File: config.mk
export PLATFORM = ihp-sg13g2
export DESIGN_NAME = uart_tx_buffered
export DESIGN_NICKNAME = d
export VERILOG_FILES = /design/src/rtl/uart_tx_buffered.sv
export SDC_FILE = /design/constraint.sdc
export NUM_CORES = 1
export LEC_CHECK = 0
export ABC_AREA = 1
export BUFFER_PORTS_ARGS = -buffer_cell sg13g2_buf_2
export CAP_MARGIN = 40
export CORE_MARGIN = 24
export CORE_UTILIZATION = 50
export DETAILED_ROUTE_END_ITERATION = 8
export PLACE_DENSITY_LB_ADDON = 0.15
export SLEW_MARGIN = 20
export SYNTH_ARGS = -nofsm -noshare
export SYNTH_HDL_FRONTEND = slang
export SYNTH_SLANG_ARGS = --single-unit
File: constraint.sdc
create_clock -name clk_i -period 3.03 [get_ports clk_i]
set_input_delay 0.303 -clock clk_i [delete_from_list [all_inputs] [get_ports clk_i]]
set_output_delay 0.303 -clock clk_i [all_outputs]
set_load 0.02 [all_outputs]
File: src/rtl/uart_tx_buffered.sv
// uart_tx_buffered
// Buffered UART transmitter. Producers hand words over a valid/ready
// handshake into a small FIFO. A frame engine serializes each word onto tx_o
// as a start bit, the data bits LSB first, an optional even-parity bit and
// one or two stop bits.
//
// Optional build macro: UART_TX_FLOW_CTRL_EN
//   Adds cts_n_i (active-low clear-to-send, 2-flop synchronized). A new frame
//   only starts while the synchronized CTS is asserted. A frame that has
//   already started always completes.
//
// Ports:
//   clk_i       system clock
//   reset_i     asynchronous active-high reset
//   cts_n_i     clear-to-send, active low (only with UART_TX_FLOW_CTRL_EN)
//   tx_v_i      input word valid
//   tx_i        input word
//   tx_ready_o  FIFO can accept a word (not full)
//   tx_o        serial line, idle high
//   busy_o      frame in progress or FIFO non-empty
//   count_o     words currently held in the FIFO
module uart_tx_buffered #(
    parameter int clk_per_bit_p = 10416,
    parameter int data_bits_p   = 8,
    parameter int parity_bit_p  = 0,
    parameter int stop_bits_p   = 1,
    parameter int fifo_els_p    = 4
) (
    input  logic                              clk_i,
    input  logic                              reset_i,
`ifdef UART_TX_FLOW_CTRL_EN
    input  logic                              cts_n_i,
`endif
    input  logic                              tx_v_i,
    input  logic [data_bits_p-1:0]            tx_i,
    output logic                              tx_ready_o,
    output logic                              tx_o,
    output logic                              busy_o,
    output logic [$clog2(fifo_els_p+1)-1:0]   count_o
);

    localparam int cnt_w_lp   = ($clog2(clk_per_bit_p) > 1) ? $clog2(clk_per_bit_p) : 1;
    localparam int ptr_w_lp   = $clog2(fifo_els_p);
    localparam int count_w_lp = $clog2(fifo_els_p + 1);
    localparam int idx_w_lp   = $clog2(data_bits_p + 1);

    localparam logic [cnt_w_lp-1:0]   reload_lp    = cnt_w_lp'(clk_per_bit_p - 1);
    localparam logic [count_w_lp-1:0] full_lp      = count_w_lp'(fifo_els_p);
    localparam logic [idx_w_lp-1:0]   last_data_lp = idx_w_lp'(data_bits_p - 1);
    localparam logic [idx_w_lp-1:0]   last_stop_lp = idx_w_lp'(stop_bits_p - 1);

    typedef enum logic [2:0] {IDLE, START, DATA, PARITY, STOP} state_t;

    // ------------------------------------------------------------------
    // Clear-to-send
    // ------------------------------------------------------------------
    logic cts_ok;
`ifdef UART_TX_FLOW_CTRL_EN
    logic cts_meta_reg, cts_sync_reg;
    always_ff @(posedge clk_i or posedge reset_i) begin
        if (reset_i) begin
            cts_meta_reg <= 1'b1;
            cts_sync_reg <= 1'b1;
        end else begin
            cts_meta_reg <= cts_n_i;
            cts_sync_reg <= cts_meta_reg;
        end
    end
    assign cts_ok = ~cts_sync_reg;
`else
    assign cts_ok = 1'b1;
`endif

    // ------------------------------------------------------------------
    // FIFO
    // ------------------------------------------------------------------
    logic [data_bits_p-1:0] mem [fifo_els_p];
    logic [ptr_w_lp-1:0]    wr_ptr_reg, rd_ptr_reg;
    logic [count_w_lp-1:0]  count_reg, count_next;
    logic                   full, empty, push, pop;
    logic [data_bits_p-1:0] head;

    assign full  = (count_reg == full_lp);
    assign empty = (count_reg == '0);
    assign push  = tx_v_i & ~full;
    assign head  = mem[rd_ptr_reg];

    // Storage carries no reset: contents are meaningless once the pointers clear.
    always_ff @(posedge clk_i) begin
        if (push) begin
            mem[wr_ptr_reg] <= tx_i;
        end
    end

    always_comb begin
        count_next = count_reg;
        case ({push, pop})
            2'b10:   count_next = count_reg + count_w_lp'(1);
            2'b01:   count_next = count_reg - count_w_lp'(1);
            default: count_next = count_reg;
        endcase
    end

    // Depth is a power of two, so pointers wrap naturally.
    always_ff @(posedge clk_i or posedge reset_i) begin
        if (reset_i) begin
            wr_ptr_reg <= '0;
            rd_ptr_reg <= '0;
            count_reg  <= '0;
        end else begin
            if (push) wr_ptr_reg <= wr_ptr_reg + ptr_w_lp'(1);
            if (pop)  rd_ptr_reg <= rd_ptr_reg + ptr_w_lp'(1);
            count_reg <= count_next;
        end
    end

    // ------------------------------------------------------------------
    // Frame engine
    // ------------------------------------------------------------------
    state_t                 state_reg, state_next;
    logic [cnt_w_lp-1:0]    cnt_reg, cnt_next;
    logic [idx_w_lp-1:0]    idx_reg, idx_next;
    logic [data_bits_p-1:0] shift_reg, shift_next;
    logic                   parity_reg, parity_next;
    logic                   tx_reg, tx_next;
    logic                   bit_done, can_start;

    assign bit_done  = (cnt_reg == '0);
    assign can_start = ~empty & cts_ok;

    always_ff @(posedge clk_i or posedge reset_i) begin
        if (reset_i) begin
            state_reg  <= IDLE;
            cnt_reg    <= reload_lp;
            idx_reg    <= '0;
            shift_reg  <= '0;
            parity_reg <= 1'b0;
            tx_reg     <= 1'b1;
        end else begin
            state_reg  <= state_next;
            cnt_reg    <= cnt_next;
            idx_reg    <= idx_next;
            shift_reg  <= shift_next;
            parity_reg <= parity_next;
            tx_reg     <= tx_next;
        end
    end

    // tx_next is the line value for the coming bit period; the bit on the
    // line is always registered, so every transition lands on a clock edge.
    // The shift register is pre-shifted: shift_reg[0] is the next data bit.
    always_comb begin
        state_next  = state_reg;
        cnt_next    = cnt_reg - cnt_w_lp'(1);
        idx_next    = idx_reg;
        shift_next  = shift_reg;
        parity_next = parity_reg;
        tx_next     = tx_reg;
        pop         = 1'b0;
        case (state_reg)
            IDLE: begin
                tx_next  = 1'b1;
                cnt_next = reload_lp;
                if (can_start) begin
                    pop         = 1'b1;
                    state_next  = START;
                    tx_next     = 1'b0;
                    shift_next  = head;
                    parity_next = ^head;
                end
            end
            START: begin
                if (bit_done) begin
                    state_next = DATA;
                    cnt_next   = reload_lp;
                    idx_next   = '0;
                    tx_next    = shift_reg[0];
                    shift_next = shift_reg >> 1;
                end
            end
            DATA: begin
                if (bit_done) begin
                    cnt_next = reload_lp;
                    if (idx_reg == last_data_lp) begin
                        if (parity_bit_p != 0) begin
                            state_next = PARITY;
                            tx_next    = parity_reg;
                        end else begin
                            state_next = STOP;
                            tx_next    = 1'b1;
                            idx_next   = '0;
                        end
                    end else begin
                        idx_next   = idx_reg + idx_w_lp'(1);
                        tx_next    = shift_reg[0];
                        shift_next = shift_reg >> 1;
                    end
                end
            end
            PARITY: begin
                if (bit_done) begin
                    state_next = STOP;
                    cnt_next   = reload_lp;
                    tx_next    = 1'b1;
                    idx_next   = '0;
                end
            end
            STOP: begin
                if (bit_done) begin
                    cnt_next = reload_lp;
                    if (idx_reg == last_stop_lp) begin
                        // Chain straight into the next start bit when a word waits.
                        if (can_start) begin
                            pop         = 1'b1;
                            state_next  = START;
                            tx_next     = 1'b0;
                            shift_next  = head;
                            parity_next = ^head;
                        end else begin
                            state_next = IDLE;
                            tx_next    = 1'b1;
                        end
                    end else begin
                        idx_next = idx_reg + idx_w_lp'(1);
                    end
                end
            end
            default: begin
                state_next = IDLE;
                tx_next    = 1'b1;
            end
        endcase
    end

    always_comb begin
        tx_o       = tx_reg;
        tx_ready_o = ~full;
        busy_o     = (state_reg != IDLE) | ~empty;
        count_o    = count_reg;
    end

endmodule

==> impl_metrics.yaml, run 1 <==
status:
  outcome: "finished with violations"
  violations: "fanout limit"
critical_path:
  r2r_end: "shift_reg[1]"
  cp-endpoint: "busy_o"
  cp-startpoint: "state_reg[0]"
  rr_worst_depth: 9
  crit_type: "reg2out"
  setup.worst_path.end_class: "primary output"
  r2r_start: "cnt_reg[0]"
  reg2reg_setup_slack_ns: 1.40
  slowest_stage: "dfrbpq_1"
  required_ns: 2.73
  path_cells: "nor2_1 -> inv_1 -> nor2_1 -> buf_1 -> nand2_1 -> buf_2"
  path_common_cell: "nor2_1"
  max_stage_delay_ns: 0.21
  cp-start-kind: "register"
  worstPathMaxFanout: 8
  cp.arrival_ns: 1.36
synth:
  synth_area_sq_um: 6098
  synth.area.top_cells: "dfrbpq_1 (55%), o21ai_1 (9.7%), nand2_1 (7.6%), inv_1 (5.0%), nor2_1 (4.2%)"
  syn_inst: 400
  yosysUniqueCellTypes: 26
  ys_seq_area_share_pct: 55.43
  yosysWarnings: 1
  syn-mean-instance-area_sq_um: 15.25
  synth-seq-cells: 69
  synth.top_cell.area_share_pct: 55.43
  synth_top_area_cell: "dfrbpq_1"
finish:
  mostFrequentLayoutCell: "dfrbpq_1"
  largest_reg_flops: 32
  area_growth_pct: 14.28
  fin_area_sq_um: 6969
  drive_above_1_share_pct: 8.471
  nets: 486
  layout_common_cells: "dfrbpq_1 (69), inv_1 (67), o21ai_1 (65), nand2_1 (64), nor2_1 (35)"
  diodes: 0
  nFillCells: 625
clock_network:
  cts_tree: "done"
  clk_latency_ns: 0.33
  cts_buffer_depth: 2
  ctsHoldBuffers: 0
  ctsRootBufferMaster: "buf_4"
  cts-htree-levels: 4
  clock-sinks: 69
  cts_made_buffers: 17
  path_clk_slew_ns: 0.03
  cts_setup_buffers: 0
  cts_resized: 0
timing:
  slew_violations: 0
  fmax_ghz: 0.6017
  drv_fanout: 1
  setup_tns_ns: 0
  fin_crit_sh_pct: 54.85
  skew_ns: 0.003656
  max_slew_margin_pct: 88.61
  period_needed_ns: 1.662
  finalHoldViolations: 0
  finalSetupViolCount: 0
  rsz0062_at_grt: "no"
  tightest_slew_ns: 0.2856
routing:
  drt_iter0_drc: 96
  dr_total_vias: 2637
  drc: 0
  dr.pass1.iters: 4
  drtAntennaViolNets: 0
  wl_per_cell_microns: 18.82
  finalWirelength_mm: 9.110
  drt-vias-per-instance: 5.448
min_path:
  hold_path_class: "in2reg"
power:
  leakage_uw: 0.3291
  irDropWorstVdd_mv: 3.106
  p_per_area_nw_per_um2: 377.8
place:
  place_area_sq_um: 6517
  dp_hpwl_mm: 6.861
  place_congestion: 0.4551
  port_buffers: 16
die:
  core_region_area_sq_um: 11680
  nWellTaps: 0
  start_util_pct: 52.19
  boundaryPins: 17
  die_h_microns: 158.4
  fp-row-count: 28
  die_w_microns: 158.4
  die_area_sq_um: 25100
job:
  cap_violations: 0
grt:
  grt_pass1_wl_mm: 15.37
  overflow: 0
  grt_antenna_before_repair: 0
  track_usage_pct: 5.177
  grt_max_degree: 17
  first_global_vias: 2738
## how the worst min path moves through the flow
stage	startpoint	endpoint	slack [ns]	depth (start not counted)
finish	tx_i[5]	mem[2][5]	0.21	3
detailed placement	cnt_reg[0]	cnt_reg[0]	0.27	1
global route	tx_i[7]	mem[1][7]	0.20	3
global placement	cnt_reg[0]	cnt_reg[0]	0.27	1
floorplan	cnt_reg[0]	cnt_reg[0]	0.26	1
CTS	tx_i[5]	mem[2][5]	0.20	3
## metal layers
metal | global-route usage, % | vias up | wire length [microns]
Metal2 | 12.88 | 1143 | 5062
Metal5 | 0 | - | 6
Metal3 | 8.320 | 25 | 3965
Metal4 | 0 | 2 | 76
Metal1 | - | 1467 | -
## critical path: cells and delay by family, from the launching register on
kind                   cells  cell delay, ns
and+or+nand+nor            3            0.40
DFF                        1            0.21
buffers and inverters      3            0.41
## per-stage QoR
step           hold slack [ns]  worst slack (ns)  util (%)  total power (uW)  instances
6_report                0.2089             1.368     59.64              2633        484
2_1_floorplan           0.2590             1.639         -              1873        431
3_3_place_gp            0.2701             1.505     55.78              1966        456
4_1_cts                 0.1962             1.344     59.64              2655        484
3_5_place_dp            0.2738             1.430     55.78              1985        456
5_1_grt                 0.2043             1.182     59.64              2754        484
## logic make-up (layout without fill, tap and decap cells)
kind of cell	after synthesis	count (layout)	synth area share, %
and+or+nand+nor	156	156	20.92
other	1	32	0.1190
DFF	69	69	55.43
xor gates and xnor gates	10	10	2.380
AOI/OAI and AO/OA	93	93	14.10
buffers and inverters	71	124	7.052
## cells in the mapped netlist
library cell   n
nand2b_1      16
a21oi_1       24
a221oi_1       1
a22oi_1        1
nor3_2         2
a21o_1         1
nand2_2        3
nor2_2         1
nand4_1        2
dfrbpq_1      69
buf_1         14
buf_8          1
nand2_1       64
nor2_1        35
xor2_1         1
nand3_1       18
o21ai_1       65
inv_1         56
a21oi_2        1
xnor2_1        9
nand3b_1       3
nor3_1         9
nor2b_2        1
tiehi          1
nor2b_1        1
and2_1         1
## power by group
group	total [uW]	switching [uW]	internal (uW)
logic	357	209	149
clock network	662	254	408
registers	1610	79.8	1530
## final cells by class
cell class	count	area, sq um	area share [%]
Clock buffer	17	391.9	5.624
Clock inverter	11	59.88	0.8592
Inverter	56	304.8	4.374
Multi-Input combinational cell	259	2281	32.73
Sequential cell	69	3380	48.50
Tie cell	32	232.2	3.332
Timing Repair Buffer	40	319.3	4.582
Power figures use the tool's default switching activity.
==> run 2, diff against run 1 <==
- ABC_AREA: 1 -> 0
- clock period: 3.03 -> 1.45 ns (I/O delays scaled with it)
==> run 2 against run 1 <==
Compared with the run above:
- the flow still finishes with violations (fanout limit)
- clock skew barely moved
- hold slack worse by 0.18 ns
- die area is 0.19% higher
- area after synthesis rose by 0.27%
- sequential cell count unchanged
- cell count shrank 21%
- design area grew 1.5%
- via count down 16%
- count of clock-buffer cells in the layout is the same
- non-clock buffer count is 10 higher
- register-to-register slack got worse by 1.3 ns
- critical path depth up 2
- largest power group unchanged
==> impl_metrics.yaml, run 2 <==
die:
  nWellTaps: 0
  die_area_sq_um: 25150
  die_h_microns: 158.6
  core_region_area_sq_um: 11680
  fp-row-count: 28
  start_util_pct: 52.33
  boundaryPins: 17
  die_w_microns: 158.6
timing:
  setup_slack_ns: 0.09190
  fmax_ghz: 0.7363
  drv_fanout: 1
  max_slew_margin_pct: 88.59
  rsz0062_at_grt: "no"
  finalHoldViolations: 0
  setup_tns_ns: 0
  skew_ns: 0.003183
  period_needed_ns: 1.358
  finalSetupViolCount: 0
  fin_crit_sh_pct: 93.66
  slew_violations: 0
  tightest_slew_ns: 0.2860
routing:
  wl_metal4_microns: 83
  drt_iter0_drc: 108
  dr.pass1.iters: 6
  drc: 0
  drtAntennaViolNets: 0
  drt-vias-per-instance: 5.783
  wl_per_cell_microns: 22.68
  dr_wl_metal3_mm: 3.575
  wirelength_metal2_mm: 5.004
  finalWirelength_mm: 8.663
  dr_total_vias: 2209
power:
  irDropWorstVdd_mv: 7.570
  leakage_uw: 0.3349
  seqPwrFrac_pct: 61.2
  p_per_area_nw_per_um2: 803.3
  p_sw_uw: 1029
  pwr-share-comb_pct: 14.7
  intPower_uw: 4654
  p_clk_share_pct: 24.1
  sw_frac_of_total_pct: 18.11
clock_network:
  cts_tree: "done"
  ctsRootBufferMaster: "buf_4"
  cts_buffer_depth: 2
  path_clk_slew_ns: 0.03
  clock-sinks: 69
  clk_latency_ns: 0.33
  cts_made_buffers: 17
  cts-htree-levels: 4
critical_path:
  crit_type: "reg2reg"
  worstPathMaxFanout: 5
  reg2reg_setup_slack_ns: 0.09
  cp.arrival_ns: 1.57
  required_ns: 1.66
  setup.worst_path.end_class: "register"
  cp-startpoint: "cnt_reg[13]"
  r2r_start: "cnt_reg[13]"
  cp-start-kind: "register"
synth:
  syn-mean-instance-area_sq_um: 21.30
  synth_top_area_cell: "dfrbpq_1"
  yosysUniqueCellTypes: 31
  ys_seq_area_share_pct: 55.28
  synth-seq-cells: 69
  yosysWarnings: 1
  synth.top_cell.area_share_pct: 55.28
  synth_area_sq_um: 6115
  synth_commonest_cells: "dfrbpq_1 (69), mux2_1 (49), nor2_1 (27)"
  syn_inst: 287
  synth_most_common_cell: "dfrbpq_1"
  synth.area.top_cells: "dfrbpq_1 (55%), mux2_1 (15%), mux4_1 (5.0%), o21ai_1 (3.3%), nor2_1 (3.2%)"
  synth_flop_cell: "dfrbpq_1"
finish:
  multi_input_area_sq_um: 2553
  area_growth_pct: 15.73
  postLayoutCoreUtil_pct: 60.56
  drive_above_1_share_pct: 11.52
  layout_common_cells: "dfrbpq_1 (69), mux2_1 (49), tiehi (32), nor2_1 (27), buf_1 (27)"
  nets: 384
  largest_reg_flops: 32
  fin_area_sq_um: 7076
  diodes: 0
  nFillCells: 576
  mostFrequentLayoutCell: "dfrbpq_1"
  ff_latch_area_sq_um: 3380
status:
  violations: "fanout limit"
  outcome: "finished with violations"
place:
  port_buffers: 16
  place_area_sq_um: 6579
  place_congestion: 0.4446
  pre_cts_slack_ns: 0.07550
  dp_hpwl_mm: 6.319
grt:
  grt_max_degree: 17
  track_usage_pct: 4.922
  grt_antenna_before_repair: 0
  overflow: 0
  grt_pass1_wl_mm: 14.23
  first_global_vias: 2343
min_path:
  timing.hold.worst.start: "tx_i[4]"
  hold_path_class: "in2reg"
job:
  cap_violations: 0
-- run 2: changes by cell type after synthesis, sizes merged, moves of 14 or more --
cell   change
mux2      +49
inv       -47
o21ai     -43
nand3     -14
a21oi     -18
nand2     -58
-- run 2: final cells by class --
cell class	instances	share of cell area, %
inverter	9	0.6923
sequential	69	47.77
timing repair buffer	50	5.795
multi-input combinational	194	36.08
clock buffer	17	5.538
tie	32	3.282
clock inverter	11	0.8462
-- run 2: cell families (layout without fill, tap and decap cells) --
logic type | count (synthesis) | after routing | synth area share (%)
AOI/OAI and AO/OA | 36 | 36 | 5.636
xor gates and xnor gates | 17 | 17 | 4.036
buffers and inverters | 23 | 87 | 2.967
DFF | 69 | 69 | 55.28
muxes | 57 | 57 | 19.53
other | 1 | 32 | 0.1187
and+or+nand+nor | 84 | 84 | 12.43
-- run 2: critical path, stage by stage, from the launching register on --
cell and delay [ns]:
dfrbpq_1 0.20, nor2b_1 0.14, nand3b_1 0.16, nor3_2 0.20, buf_1 0.14, buf_1 0.13, nand2b_1 0.10, o21ai_1 0.10
a21o_1 0.08
-- run 2: power by group through the flow --
stage / logic [uW] / clock network [uW] / registers [uW]
after floorplan: 642 / 0 / 3460
after global placement: 832 / 0 / 3490
after detailed placement: 845 / 0 / 3510
after CTS: 849 / 1410 / 3480
after global routing: 915 / 1480 / 3520
final: 835 / 1370 / 3480
-- run 2: per-stage QoR --
stage / hold slack, ns / instances / total power (uW)
after floorplan: 0.2742 / 318 / 4103
after global placement: 0.2653 / 350 / 4324
after CTS: 0.01268 / 378 / 5737
final: 0.02761 / 382 / 5684
after detailed placement: 0.2725 / 350 / 4350
after global routing: 0.0008052 / 382 / 5923
-- run 2: timing repair --
action	CTS	global route
gates resized for setup	0	2
hold buffers	0	0
endpoints found under the setup margin	0	11
setup buffers	0	4
-- run 2: final timing paths --
kind                       cells after the start            end
hold / removal                                 2      mem[3][4]
hold reg to reg                                1  rd_ptr_reg[1]
setup reg to reg                               8           tx_o
min in group asynchronous                      2     cnt_reg[4]
max in group asynchronous                      3  rd_ptr_reg[1]
setup / recovery                               8           tx_o
-- run 2: metal layers --
metal	up-vias	global-route usage, %	share of wire, %
Metal1	1217	-	-
Metal2	969	12.87	58
Metal3	23	7.426	41
Metal4	0	0	0.96
Metal5	-	0	0
